### config.mk
export PLATFORM = ihp-sg13g2
export DESIGN_NAME = r2mdc_commutator_flat
export DESIGN_NICKNAME = d
export VERILOG_FILES = /design/src/rtl/r2mdc_commutator_if.sv /design/src/rtl/r2mdc_commutator.sv /design/src/flat_wrapper.sv
export SDC_FILE = /design/constraint.sdc
export NUM_CORES = 1
export LEC_CHECK = 0
export BUFFER_PORTS_ARGS = -buffer_cell sg13g2_buf_1
export CORE_MARGIN = 25
export CORE_UTILIZATION = 30
export DETAILED_ROUTE_END_ITERATION = 10
export PLACE_DENSITY = 0.46
export SYNTH_ARGS = -nofsm -noshare
export SYNTH_HDL_FRONTEND = slang
export SYNTH_SLANG_ARGS = --single-unit
### constraint.sdc
create_clock -name clk -period 2.25 [get_ports clk]
set_input_delay 0.45 -clock clk [delete_from_list [all_inputs] [get_ports clk]]
set_output_delay 0.45 -clock clk [all_outputs]
set_load 0.03 [all_outputs]
### src/rtl/r2mdc_commutator_if.sv
// r2mdc_commutator_if
// Handshake and data bundle of the R2MDC delay-commutator stage.
// master: the upstream producer (drives in_*, observes out_*).
// slave : the commutator itself.
interface r2mdc_commutator_if #(
  parameter int N = 16
);
  localparam int TW_W = $clog2(N / 2);

  logic              in_valid;
  logic              in_ready;
  logic              in_last;
  logic [15:0]       in0_re;
  logic [15:0]       in0_im;
  logic [15:0]       in1_re;
  logic [15:0]       in1_im;

  logic              out_valid;
  logic              out_last;
  logic [15:0]       out_a_re;
  logic [15:0]       out_a_im;
  logic [15:0]       out_b_re;
  logic [15:0]       out_b_im;
  logic [TW_W-1:0]   out_tw_idx;
  logic              err_frame;

  modport master (
    output in_valid, in_last, in0_re, in0_im, in1_re, in1_im,
    input  in_ready, out_valid, out_last, out_a_re, out_a_im,
           out_b_re, out_b_im, out_tw_idx, err_frame
  );

  modport slave (
    input  in_valid, in_last, in0_re, in0_im, in1_re, in1_im,
    output in_ready, out_valid, out_last, out_a_re, out_a_im,
           out_b_re, out_b_im, out_tw_idx, err_frame
  );
endinterface

### src/rtl/r2mdc_commutator.sv
// r2mdc_commutator
// Delay-commutator stage feeding the radix-2 butterfly of an R2MDC FFT.
// The upper stream is delayed by DELAY pairs, the two streams are swapped
// every DELAY pairs, and the swapped lower stream is delayed again so each
// output pair holds the two samples one butterfly combines. After the last
// pair of a frame, DELAY zero pairs are injected internally (drain) so the
// frame always yields N/2 outputs.
// Optional macro: R2MDC_COMM_SCALE_EN -- halves every output component
// (arithmetic shift right by one) to give headroom in the butterfly.
module r2mdc_commutator #(
  parameter int N     = 16,
  parameter int DELAY = 4
) (
  input  logic                 clk,
  input  logic                 rst_n,
  r2mdc_commutator_if.slave    bus
);

  localparam int HALF     = N / 2;
  localparam int CNT_W    = $clog2(HALF + DELAY);
  localparam int TW_W     = $clog2(HALF);
  localparam int TW_SHIFT = $clog2(N / (2 * DELAY));
  localparam int SW_BIT   = $clog2(DELAY);

  localparam logic [CNT_W-1:0] FILL_END  = CNT_W'(DELAY - 1);
  localparam logic [CNT_W-1:0] LAST_N    = CNT_W'(HALF - 1);
  localparam logic [CNT_W-1:0] DRAIN_END = CNT_W'(HALF + DELAY - 1);
  localparam logic [CNT_W-1:0] MOD_MASK  = CNT_W'(DELAY - 1);

  typedef enum logic [1:0] {
    FILL  = 2'd0,
    RUN   = 2'd1,
    DRAIN = 2'd2
  } state_t;

  state_t           state;
  state_t           state_nxt;
  logic [CNT_W-1:0] n;
  logic [CNT_W-1:0] n_nxt;
  logic [CNT_W-1:0] n_mod;

  logic             accept;
  logic             step;
  logic             produce;
  logic             drain;
  logic             last_step;
  logic             err_set;
  logic             sw;

  logic [31:0]      samp0;
  logic [31:0]      samp1;
  logic [31:0]      u;
  logic [31:0]      top;
  logic [31:0]      bot;
  logic [TW_W-1:0]  tw_nxt;

  logic [31:0]      dl0 [DELAY];
  logic [31:0]      dla [DELAY];

  logic             out_valid_q;
  logic             out_last_q;
  logic [31:0]      out_a_q;
  logic [31:0]      out_b_q;
  logic [TW_W-1:0]  out_tw_q;
  logic             err_q;

  // Packed {re, im} pair scaling; the scaled variant floors toward -inf.
  function automatic logic [31:0] scale_pair(input logic [31:0] v);
`ifdef R2MDC_COMM_SCALE_EN
    return {v[31], v[31:17], v[15], v[15:1]};
`else
    return v;
`endif
  endfunction

  // The drain phase is the only time the block refuses input.
  assign bus.in_ready = (state != DRAIN);
  assign accept       = bus.in_valid && bus.in_ready;

  // Frame sequencing: FILL primes the delay lines, RUN emits one pair per
  // accept, DRAIN pushes zeros through to flush the last DELAY pairs.
  always_comb begin
    state_nxt = state;
    n_nxt     = n;
    step      = 1'b0;
    produce   = 1'b0;
    drain     = 1'b0;
    last_step = 1'b0;
    err_set   = accept && (bus.in_last != (n == LAST_N));
    case (state)
      FILL: begin
        if (accept) begin
          step  = 1'b1;
          n_nxt = n + CNT_W'(1);
          if (n == FILL_END) begin
            state_nxt = RUN;
          end
        end
      end
      RUN: begin
        if (accept) begin
          step    = 1'b1;
          produce = 1'b1;
          n_nxt   = n + CNT_W'(1);
          if (n == LAST_N) begin
            state_nxt = DRAIN;
          end
        end
      end
      DRAIN: begin
        step    = 1'b1;
        produce = 1'b1;
        drain   = 1'b1;
        if (n == DRAIN_END) begin
          last_step = 1'b1;
          n_nxt     = '0;
          state_nxt = FILL;
        end else begin
          n_nxt = n + CNT_W'(1);
        end
      end
      default: begin
        state_nxt = FILL;
        n_nxt     = '0;
      end
    endcase
  end

  // Swap network: sw flips every DELAY pairs; drain steps feed zeros. The
  // output pair count within a frame is n - DELAY, so its residue mod DELAY
  // equals n mod DELAY and the twiddle index comes straight from n.
  always_comb begin
    samp0  = drain ? 32'h0 : {bus.in0_re, bus.in0_im};
    samp1  = drain ? 32'h0 : {bus.in1_re, bus.in1_im};
    u      = dl0[DELAY-1];
    sw     = n[SW_BIT];
    top    = sw ? samp1 : u;
    bot    = sw ? u : samp1;
    n_mod  = n & MOD_MASK;
    tw_nxt = TW_W'(n_mod) << TW_SHIFT;
  end

  // Delay lines advance on every accept or drain step; their contents are
  // never observable before FILL has overwritten them, so they need no reset.
  always_ff @(posedge clk) begin
    if (step) begin
      dl0[0] <= samp0;
      dla[0] <= bot;
      for (int i = 1; i < DELAY; i++) begin
        dl0[i] <= dl0[i-1];
        dla[i] <= dla[i-1];
      end
    end
  end

  // Control state, registered outputs and the sticky framing error.
  always_ff @(posedge clk or negedge rst_n) begin
    if (!rst_n) begin
      state       <= FILL;
      n           <= '0;
      out_valid_q <= 1'b0;
      out_last_q  <= 1'b0;
      out_a_q     <= '0;
      out_b_q     <= '0;
      out_tw_q    <= '0;
      err_q       <= 1'b0;
    end else begin
      state       <= state_nxt;
      n           <= n_nxt;
      out_valid_q <= produce;
      out_last_q  <= last_step;
      if (produce) begin
        out_a_q  <= scale_pair(dla[DELAY-1]);
        out_b_q  <= scale_pair(top);
        out_tw_q <= tw_nxt;
      end
      if (err_set) begin
        err_q <= 1'b1;
      end
    end
  end

  assign bus.out_valid  = out_valid_q;
  assign bus.out_last   = out_last_q;
  assign bus.out_a_re   = out_a_q[31:16];
  assign bus.out_a_im   = out_a_q[15:0];
  assign bus.out_b_re   = out_b_q[31:16];
  assign bus.out_b_im   = out_b_q[15:0];
  assign bus.out_tw_idx = out_tw_q;
  assign bus.err_frame  = err_q;

endmodule

### src/flat_wrapper.sv
// flat-port wrapper written by rule: the top's interface ports become plain ports
module r2mdc_commutator_flat 
#(
  parameter int N     = 16,
  parameter int DELAY = 4
)
  (clk, rst_n, bus_in_valid, bus_in_last, bus_in0_re, bus_in0_im, bus_in1_re, bus_in1_im, bus_in_ready, bus_out_valid, bus_out_last, bus_out_a_re, bus_out_a_im, bus_out_b_re, bus_out_b_im, bus_out_tw_idx, bus_err_frame);
  r2mdc_commutator_if #(.N(N)) bus_i ();
  input  logic clk;
  input  logic rst_n;
  input wire logic [$bits(bus_i.in_valid)-1:0] bus_in_valid;
  input wire logic [$bits(bus_i.in_last)-1:0] bus_in_last;
  input wire logic [$bits(bus_i.in0_re)-1:0] bus_in0_re;
  input wire logic [$bits(bus_i.in0_im)-1:0] bus_in0_im;
  input wire logic [$bits(bus_i.in1_re)-1:0] bus_in1_re;
  input wire logic [$bits(bus_i.in1_im)-1:0] bus_in1_im;
  output wire logic [$bits(bus_i.in_ready)-1:0] bus_in_ready;
  output wire logic [$bits(bus_i.out_valid)-1:0] bus_out_valid;
  output wire logic [$bits(bus_i.out_last)-1:0] bus_out_last;
  output wire logic [$bits(bus_i.out_a_re)-1:0] bus_out_a_re;
  output wire logic [$bits(bus_i.out_a_im)-1:0] bus_out_a_im;
  output wire logic [$bits(bus_i.out_b_re)-1:0] bus_out_b_re;
  output wire logic [$bits(bus_i.out_b_im)-1:0] bus_out_b_im;
  output wire logic [$bits(bus_i.out_tw_idx)-1:0] bus_out_tw_idx;
  output wire logic [$bits(bus_i.err_frame)-1:0] bus_err_frame;
  assign bus_i.in_valid = bus_in_valid;
  assign bus_i.in_last = bus_in_last;
  assign bus_i.in0_re = bus_in0_re;
  assign bus_i.in0_im = bus_in0_im;
  assign bus_i.in1_re = bus_in1_re;
  assign bus_i.in1_im = bus_in1_im;
  assign bus_in_ready = bus_i.in_ready;
  assign bus_out_valid = bus_i.out_valid;
  assign bus_out_last = bus_i.out_last;
  assign bus_out_a_re = bus_i.out_a_re;
  assign bus_out_a_im = bus_i.out_a_im;
  assign bus_out_b_re = bus_i.out_b_re;
  assign bus_out_b_im = bus_i.out_b_im;
  assign bus_out_tw_idx = bus_i.out_tw_idx;
  assign bus_err_frame = bus_i.err_frame;
  r2mdc_commutator #(.N(N), .DELAY(DELAY)) u_core (.clk(clk), .rst_n(rst_n), .bus(bus_i));
endmodule
==> results of run 1 <==
==> logic make-up after synthesis <==
kind of cell,Yosys count,share of synthesized area [%]
compound gates,140,5.28
buf+inv,114,6.34
flops,331,63.8
mux,260,18.5
other cells,2,0.0571
simple gates,180,6.01
==> stage by stage <==
stage / cell area [um^2] / setup slack, ns / total power [mW] / std cells
after global placement: 27900 / 0.292 / 17.2 / 1477
after CTS: 30600 / 0.430 / 22.8 / 1535
after detailed placement: 27900 / 0.269 / 17.2 / 1477
after global routing: 30600 / 0.341 / 23.6 / 1535
after floorplan: 27300 / 0.940 / 16.0 / 1282
final: 30600 / 0.517 / 22.5 / 1535
==> state kept, by name, summed over array words and instances, names as in the netlist <==
register               cells
u_core.bus.out_tw_idx      2
u_core.bus.err_frame       1
u_core.bus.out_last        1
u_core.state               2
u_core.dl0               128
u_core.dla               128
u_core.out_a_q            32
u_core.n                   4
u_core.bus.out_valid       1
u_core.out_b_q            32
==> power by group through the flow <==
| stage | clock [mW] | combinational (mW) | sequential (mW) |
|---|---|---|---|
| 3_5_place_dp | 0 | 4.42 | 12.8 |
| 3_3_place_gp | 0 | 4.42 | 12.7 |
| 6_report | 5.53 | 4.34 | 12.6 |
| 5_1_grt | 5.85 | 4.83 | 12.9 |
| 2_1_floorplan | 0 | 3.16 | 12.9 |
| 4_1_cts | 5.64 | 4.45 | 12.7 |
==> layout make-up <==
class	count	area (um^2)
fillers	5184	52900
flip-flops and latches	331	16200
multi-input cells	580	7590
clock buffers	58	2630
repair buffers	272	2060
tie cells	257	1870
inverters	37	203
==> worst min path at each step <==
stage	start	end	slack, ns	depth (start not counted)
finish	u_core.dl0[0][0]	u_core.dl0[0][0]	0.30	2
global route	bus_in0_im[14]	u_core.dl0[0][14]	0.28	3
CTS	bus_in0_im[14]	u_core.dl0[0][14]	0.28	3
detailed placement	u_core.dl0[0][15]	u_core.dl0[0][15]	0.29	2
global placement	u_core.dl0[0][25]	u_core.dl0[0][25]	0.29	2
floorplan	u_core.dl0[0][0]	u_core.dl0[0][0]	0.28	2
==> worst max-delay path: cells and delay by family (launching register included) <==
kind	cells	cell delay (ns)
buffers and inverters	3	0.58
DFF	1	0.24
and+or+nand+nor	1	0.18
==> cells in the final DEF (no fill, tap or decap), drive strengths merged, types with 2 or more instances in the layout <==
cell type	instances
mux2	260
nand2b	32
tiehi	256
a221oi	2
nor3	33
nor2b	36
o21ai	69
a21oi	35
buf	330
nand2	66
inv	37
dfrbpq	331
a22oi	33
nor2	5
==> per-layer routing <==
metal   GRT usage [%]  vias up
Metal4              0        0
Metal3           8.46       47
Metal1              -     4595
Metal2           11.0     3518
Metal5              0        -
==> results.py, run 1 <==
metrics = {
    "synth": {
        "synth_seq_area_share_pct": 63.8,
        "ys_types": 30,
        "synth_most_common_cell": "dfrbpq_1",
        "synth_area_leaders": "dfrbpq_1, mux2_1, o21ai_1",
        "ys.flop_type": "dfrbpq_1",
        "synthTopCellsByCount": "dfrbpq_1, mux2_1, o21ai_1",
        "syn_area_mm2": 0.0254,
        "ys_warn_count": 1,
        "ys_ff_latch": 331,
        "syn_area_per_cell_um2": 24.8,
        "synth_top_area_cell": "dfrbpq_1",
        "netlist_instances": 1027,
        "synth_top_area_share_pct": 63.8,
    },
    "worst_setup_path": {
        "path_cells": "nor2b_2 > buf_1 > inv_2 > buf_1",
        "r2r_setup_slack_ns": 0.67,
        "crit_top_cell": "buf_1",
        "reg2reg_to": "u_core.dla[1][31]",
        "r2r_start": "u_core.state[0]",
        "reg2reg_depth": 5,
        "crit_arrival_ns": 1.28,
        "path_max_fanout": 8,
        "required_ns": 1.80,
        "startpoint_type": "register",
        "crit_end": "bus_in_ready",
        "crit_type": "reg -> out",
        "critPathMaxStageDelay_ns": 0.25,
        "startpoint": "u_core.state[0]",
        "slowest_stage": "buf_1",
        "critPathCaptureType": "output port",
    },
    "floorplan": {
        "coreArea_mm2": 0.0834,
        "nWellTaps": 0,
        "rows": 76,
        "die_h_um": 341,
        "die-width_um": 341,
        "dieArea_mm2": 0.116,
        "boundaryPins": 139,
        "start_util_pct": 30.5,
    },
    "pwr": {
        "p_leak_nw": 3490,
        "irDropWorstVdd_mv": 8.83,
        "p_switching_mw": 4.81,
        "cellPowerDensity_mw_per_mm2": 736,
        "pwr-share-clk_pct": 24.6,
        "seqPwrFrac_pct": 56.1,
        "combPwrFrac_pct": 19.3,
        "netSwitchingFraction_pct": 21.4,
        "p_int_mw": 17.7,
    },
    "sta": {
        "min_period_ns": 1.73,
        "finalSetupViolCount": 0,
        "fmax_mhz": 577,
        "maxSlewViolCount": 0,
        "rsz0062_at_grt": "no",
        "finalClockSkew_ns": 0.00443,
        "slew_headroom_pct": 84.8,
        "post-route-period-util_pct": 77.0,
        "finalSetupTns_ns": 0,
        "drv_fanout": 0,
        "hold_viol_final": 0,
        "fin_hold_ws_ns": 0.295,
        "worstMarginPinSlew_ns": 0.382,
    },
    "cells_and_area": {
        "utilization_pct": 36.6,
        "syn_to_final_growth_pct": 20.2,
        "drive_gt1_share_pct": 5.47,
        "num_antenna_cells": 0,
        "nets": 1598,
    },
    "detailed_routing": {
        "wl_um": 42400,
        "vias_per_cell": 5.32,
        "metal4_length_um": 377,
        "ant_nets": 0,
        "drtPass1Iterations": 4,
        "topRoutingLayerUsed": "Metal4",
        "drcViolationCount": 0,
        "route.metal3.wl_um": 20600,
        "route.vias.total": 8160,
        "drt-metal2-wl_um": 21500,
        "wl_per_cell_um": 27.7,
        "first_iter_violations": 326,
    },
    "place": {
        "gp_congestion": 0.488,
        "port_buffers": 137,
        "dp_hpwl_um": 32600,
    },
    "clock_network": {
        "cts.clk_slew.worst_paths_ns": 0.02,
        "cts_buffers": 51,
        "ctsHoldBuffers": 0,
        "cts_tree": "built",
        "cts_buffer_depth": 3,
        "clock-sinks": 331,
        "clkLatencyLatePin_ns": 0.28,
        "cts-root-buf": "buf_16",
        "cts_resized": 0,
        "htreeDepth": 3,
        "postCtsSetupBuffers": 0,
    },
    "worst_hold_path": {
        "hold_class": "reg -> reg",
    },
    "global_routing": {
        "grt.overflow.total": 0,
        "grt_pass1_wl_um": 64100,
        "grt_pass1_vias": 8840,
        "grt_max_degree": 9,
        "grt_usage_pct": 4.82,
        "antenna_found_initial": 0,
    },
    "run_status": {
        "status": "finished, final reports clean",
    },
    "flow_run": {
        "maxCapViolations": 0,
    },
}
No activity file was read; power rests on OpenSTA's default activity.
==> run 2, diff against run 1 <==
Clock period 2.25 ns to 1.8 ns, I/O delays scaled along.
==> results.py, run 2 (same netlist as run 1, synthesis figures left out) <==
metrics = {
    "pwr": {
        "p_leak_nw": 3490,
        "cellPowerDensity_mw_per_mm2": 918,
        "irDropWorstVdd_mv": 6.83,
    },
    "sta": {
        "fmax_mhz": 655,
        "finalSetupTns_ns": 0,
        "slew_headroom_pct": 85.5,
        "hold_viol_final": 0,
        "maxSlewViolCount": 0,
        "finalClockSkew_ns": 0.00751,
        "rsz0062_at_grt": "no",
        "post-route-period-util_pct": 84.8,
        "layout_setup_ws_ns": 0.273,
        "finalSetupViolCount": 0,
        "fin_hold_ws_ns": 0.238,
        "min_period_ns": 1.53,
        "drv_fanout": 0,
        "worstMarginPinSlew_ns": 0.365,
    },
    "global_routing": {
        "grt_pass1_wl_um": 63500,
        "grt.overflow.total": 0,
        "grt_max_degree": 9,
        "grt_usage_pct": 4.75,
        "grt_pass1_vias": 8859,
        "antenna_found_initial": 0,
    },
    "clock_network": {
        "cts.clk_slew.worst_paths_ns": 0.02,
        "cts_buffer_depth": 3,
        "cts_tree": "built",
        "clkLatencyLatePin_ns": 0.28,
        "cts_resized": 0,
        "clock-sinks": 331,
        "ctsHoldBuffers": 0,
        "cts_buffers": 51,
        "cts-root-buf": "buf_16",
        "htreeDepth": 3,
        "postCtsSetupBuffers": 0,
    },
    "worst_setup_path": {
        "crit_top_cell": "buf_1",
        "crit_type": "reg -> out",
        "path_cells": "nor2b_2 > buf_1 > inv_2 > buf_1",
        "startpoint_type": "register",
        "required_ns": 1.44,
        "critPathMaxStageDelay_ns": 0.23,
        "slowest_stage": "dfrbpq_1",
        "crit_arrival_ns": 1.17,
        "path_max_fanout": 8,
        "critPathCaptureType": "output port",
    },
    "cells_and_area": {
        "final_cell_mix": "dfrbpq_1, mux2_1, tiehi",
        "design_area_mm2": 0.0307,
        "drive_gt1_share_pct": 6.51,
        "num_antenna_cells": 0,
        "final_common_cell": "dfrbpq_1",
        "nets": 1599,
        "top_regs": "u_core.dl0: 128 flops, u_core.dla: 128 flops",
        "syn_to_final_growth_pct": 20.6,
    },
    "detailed_routing": {
        "route.vias.total": 8133,
        "drcViolationCount": 0,
        "drtPass1Iterations": 4,
        "ant_nets": 0,
        "route.metal3.wl_um": 20700,
        "vias_per_cell": 5.29,
        "drt-metal2-wl_um": 21300,
        "wl_per_cell_um": 27.5,
        "wl_um": 42300,
        "metal4_length_um": 309,
        "first_iter_violations": 239,
    },
    "flow_run": {
        "maxCapViolations": 0,
    },
    "place": {
        "port_buffers": 137,
        "dp_hpwl_um": 32500,
        "placed_area_mm2": 0.0281,
        "gp_congestion": 0.485,
        "pre_cts_ws_ns": 0.264,
    },
    "floorplan": {
        "die_h_um": 341,
        "boundaryPins": 139,
        "coreArea_mm2": 0.0834,
        "nWellTaps": 0,
        "start_util_pct": 30.5,
        "rows": 76,
        "dieArea_mm2": 0.116,
        "die-width_um": 341,
    },
    "run_status": {
        "status": "finished, final reports clean",
    },
    "worst_hold_path": {
        "hold_class": "in -> reg",
    },
}
[run 2: cell types whose count changed in the layout (fill, tap and decap cells not counted)]
cell | previous run | this run
buf_1 | 249 | 234
buf_2 | 20 | 28
buf_4 | 0 | 4
buf_8 | 3 | 7
[run 2: worst max-delay path, delay by kind of cell (launching register included)]
family                 cells  cell delay, ns
and+or+nand+nor            1            0.18
buffers and inverters      3            0.48
DFF                        1            0.23
[run 2: cell type report]
cell class,count,area (um^2)
fillers,5160,52700
flip-flops and latches,331,16200
clock buffers,58,2630
tie cells,257,1870
repair buffers,273,2180
inverters,37,203
multi-input cells,580,7590
[run 2: metal layers]
layer	part of all wire, %	global-route usage, %	vias up
Metal1	-	-	4590
Metal2	50	10.7	3490
Metal3	49	8.47	53
Metal4	0.73	0	0
Metal5	0	0	-
[run 2: final timing paths]
| path | endpoint | startpoint | slack [ns] | cells after the start |
|---|---|---|---|---|
| setup / recovery | bus_in_ready | u_core.state[1] | 0.27 | 4 |
| hold / removal | u_core.dl0[0][7] | bus_in0_im[7] | 0.24 | 3 |
| setup reg to reg | u_core.dl0[0][20] | u_core.state[1] | 0.42 | 7 |
| hold reg to reg | u_core.dl0[0][8] | u_core.dl0[0][8] | 0.29 | 2 |
| max in group asynchronous | u_core.out_b_q[0] | rst_n | 0.86 | 3 |
| min in group asynchronous | u_core.out_a_q[30] | rst_n | 0.58 | 1 |
[run 2: where the power goes]
group / internal (mW) / total (mW) / switching, mW
Combinational: 2.89 / 5.44 / 2.54
Sequential: 14.6 / 15.8 / 1.22
Clock: 4.68 / 6.92 / 2.24
Total: 22.2 / 28.2 / 6.00
[run 2: through the flow]
stage | util [%] | std cells | power [mW]
final | 36.8 | 1536 | 28.2
after global routing | 36.8 | 1536 | 29.6
after CTS | 36.8 | 1536 | 28.5
after detailed placement | 33.6 | 1478 | 21.5
after global placement | 33.6 | 1478 | 21.5
after floorplan | - | 1282 | 20.0
==> run 3, diff against run 2 <==
Settings changed: PLACE_DENSITY 0.46 to 0.48.
Clock period 1.8 ns to 1.4 ns, I/O delays scaled along.
==> results.py, run 3 (same netlist as run 1, synthesis figures left out) <==
metrics = {
    "floorplan": {
        "boundaryPins": 139,
        "coreArea_mm2": 0.0834,
        "start_util_pct": 30.5,
        "dieArea_mm2": 0.116,
        "die-width_um": 341,
        "rows": 76,
        "nWellTaps": 0,
        "die_h_um": 341,
    },
    "sta": {
        "finalClockSkew_ns": 0.00646,
        "fmax_mhz": 791,
        "rsz0062_at_grt": "no",
        "finalSetupViolCount": 0,
        "post-route-period-util_pct": 90.3,
        "maxSlewViolCount": 0,
        "worstMarginPinSlew_ns": 0.263,
        "hold_viol_final": 0,
        "slew_headroom_pct": 89.5,
        "drv_fanout": 0,
        "layout_setup_ws_ns": 0.135,
        "min_period_ns": 1.26,
    },
    "run_status": {
        "status": "finished, final reports clean",
    },
    "worst_setup_path": {
        "r2r_start": "u_core.state[1]",
        "required_ns": 1.55,
        "reg2reg_depth": 9,
        "r2r_setup_slack_ns": 0.14,
        "path_max_fanout": 8,
        "crit_arrival_ns": 1.42,
        "startpoint_type": "register",
        "critPathCaptureType": "register",
        "crit_type": "reg -> reg",
        "reg2reg_to": "u_core.dl0[0][9]",
    },
    "clock_network": {
        "cts.clk_slew.worst_paths_ns": 0.03,
        "clkLatencyLatePin_ns": 0.28,
        "cts-root-buf": "buf_16",
        "clock-sinks": 331,
        "cts_tree": "built",
        "cts_buffers": 51,
        "htreeDepth": 3,
        "cts_buffer_depth": 3,
    },
    "cells_and_area": {
        "top_regs": "u_core.dl0: 128 flops, u_core.dla: 128 flops",
        "drive_gt1_share_pct": 8.05,
        "syn_to_final_growth_pct": 22.3,
        "num_antenna_cells": 0,
        "final_cell_mix": "dfrbpq_1, mux2_1, tiehi",
        "final_common_cell": "dfrbpq_1",
        "nets": 1615,
    },
    "detailed_routing": {
        "ant_nets": 0,
        "wl_um": 42600,
        "drcViolationCount": 0,
        "vias_per_cell": 5.24,
        "drtPass1Iterations": 4,
        "first_iter_violations": 335,
        "wl_per_cell_um": 27.4,
        "route.vias.total": 8132,
    },
    "global_routing": {
        "grt_usage_pct": 4.83,
        "grt_max_degree": 9,
        "grt.overflow.total": 0,
        "grt_pass1_vias": 8987,
        "antenna_found_initial": 0,
        "grt_pass1_wl_um": 64600,
    },
    "worst_hold_path": {
        "hold_depth": 3,
        "hold_class": "in -> reg",
        "whs_endpoint": "u_core.dl0[0][23]",
        "hp-start": "bus_in0_re[7]",
    },
    "pwr": {
        "cellPowerDensity_mw_per_mm2": 1170,
        "p_leak_nw": 3480,
        "irDropWorstVdd_mv": 11.0,
        "power_mw": 36.4,
    },
    "place": {
        "gp_congestion": 0.490,
        "dp_hpwl_um": 32900,
        "pre_cts_ws_ns": -0.123,
        "port_buffers": 137,
    },
    "flow_run": {
        "maxCapViolations": 0,
    },
}
==> run 3: cell types whose count changed in the layout (fill, tap and decap cells not counted) <==
cell | before | now
buf_4 | 4 | 8
dfrbpq_1 | 331 | 330
buf_8 | 7 | 21
inv_2 | 1 | 0
inv_4 | 0 | 1
buf_2 | 28 | 33
buf_16 | 58 | 59
buf_1 | 234 | 226
dfrbpq_2 | 0 | 1
==> run 3: per-stage QoR <==
| stage | hold WS [ns] | util (%) | setup TNS [ns] | instance area, um^2 | instances |
|---|---|---|---|---|---|
| floorplan | 0.276 | - | 0 | 27300 | 1282 |
| global placement | 0.287 | 34.1 | 0 | 28400 | 1490 |
| detailed placement | 0.290 | 34.1 | -0.942 | 28400 | 1492 |
| CTS | 0.112 | 37.3 | 0 | 31100 | 1552 |
| global route | 0.108 | 37.3 | 0 | 31100 | 1552 |
| finish | 0.160 | 37.3 | 0 | 31100 | 1552 |
==> run 3: worst max-delay path: stages, from the launching register on <==
cell      delay, ns
dfrbpq_2       0.19
nor2b_2        0.15
buf_1          0.09
or2_1          0.11
buf_8          0.11
buf_8          0.09
buf_8          0.07
buf_2          0.13
buf_2          0.14
o21ai_1        0.06
==> run 3: cell type report <==
cell class / instances / area, um^2
inverters: 37 / 207
fillers: 5126 / 52300
repair buffers: 289 / 2600
flip-flops and latches: 331 / 16200
tie cells: 257 / 1870
clock buffers: 58 / 2630
multi-input cells: 580 / 7590
==> run 3: timing repair <==
item | in CTS | in global routing
setup buffers | 2 | 0
resized for setup | 5 | 3
setup endpoints to repair | 6 | 1
hold endpoints to repair | 0 | 0
hold buffers | 0 | 0
==> run 3: how the worst max path moves through the flow <==
stage | from | end | slack, ns
floorplan | bus_in_valid | u_core.bus.out_tw_idx[1] | 0.26
global placement | bus_in_valid | u_core.dl0[0][7] | 0.004
detailed placement | bus_in_valid | u_core.dl0[0][6] | -0.12
CTS | u_core.state[1] | bus_in_ready | 0.0007
global route | u_core.state[1] | bus_in_ready | 0.02
finish | u_core.state[1] | u_core.dl0[0][9] | 0.14
==> run 3: layer usage <==
layer,track usage [%],up-vias,routed length (um)
Metal4,0,0,443
Metal3,8.39,37,20300
Metal1,-,4630,-
Metal2,11.2,3465,21800
Metal5,0,-,0
==> run 3: report_power, final <==
group | switching (mW) | internal (mW)
Clock | 2.85 | 6.02
Combinational | 3.32 | 3.96
Sequential | 1.54 | 18.7
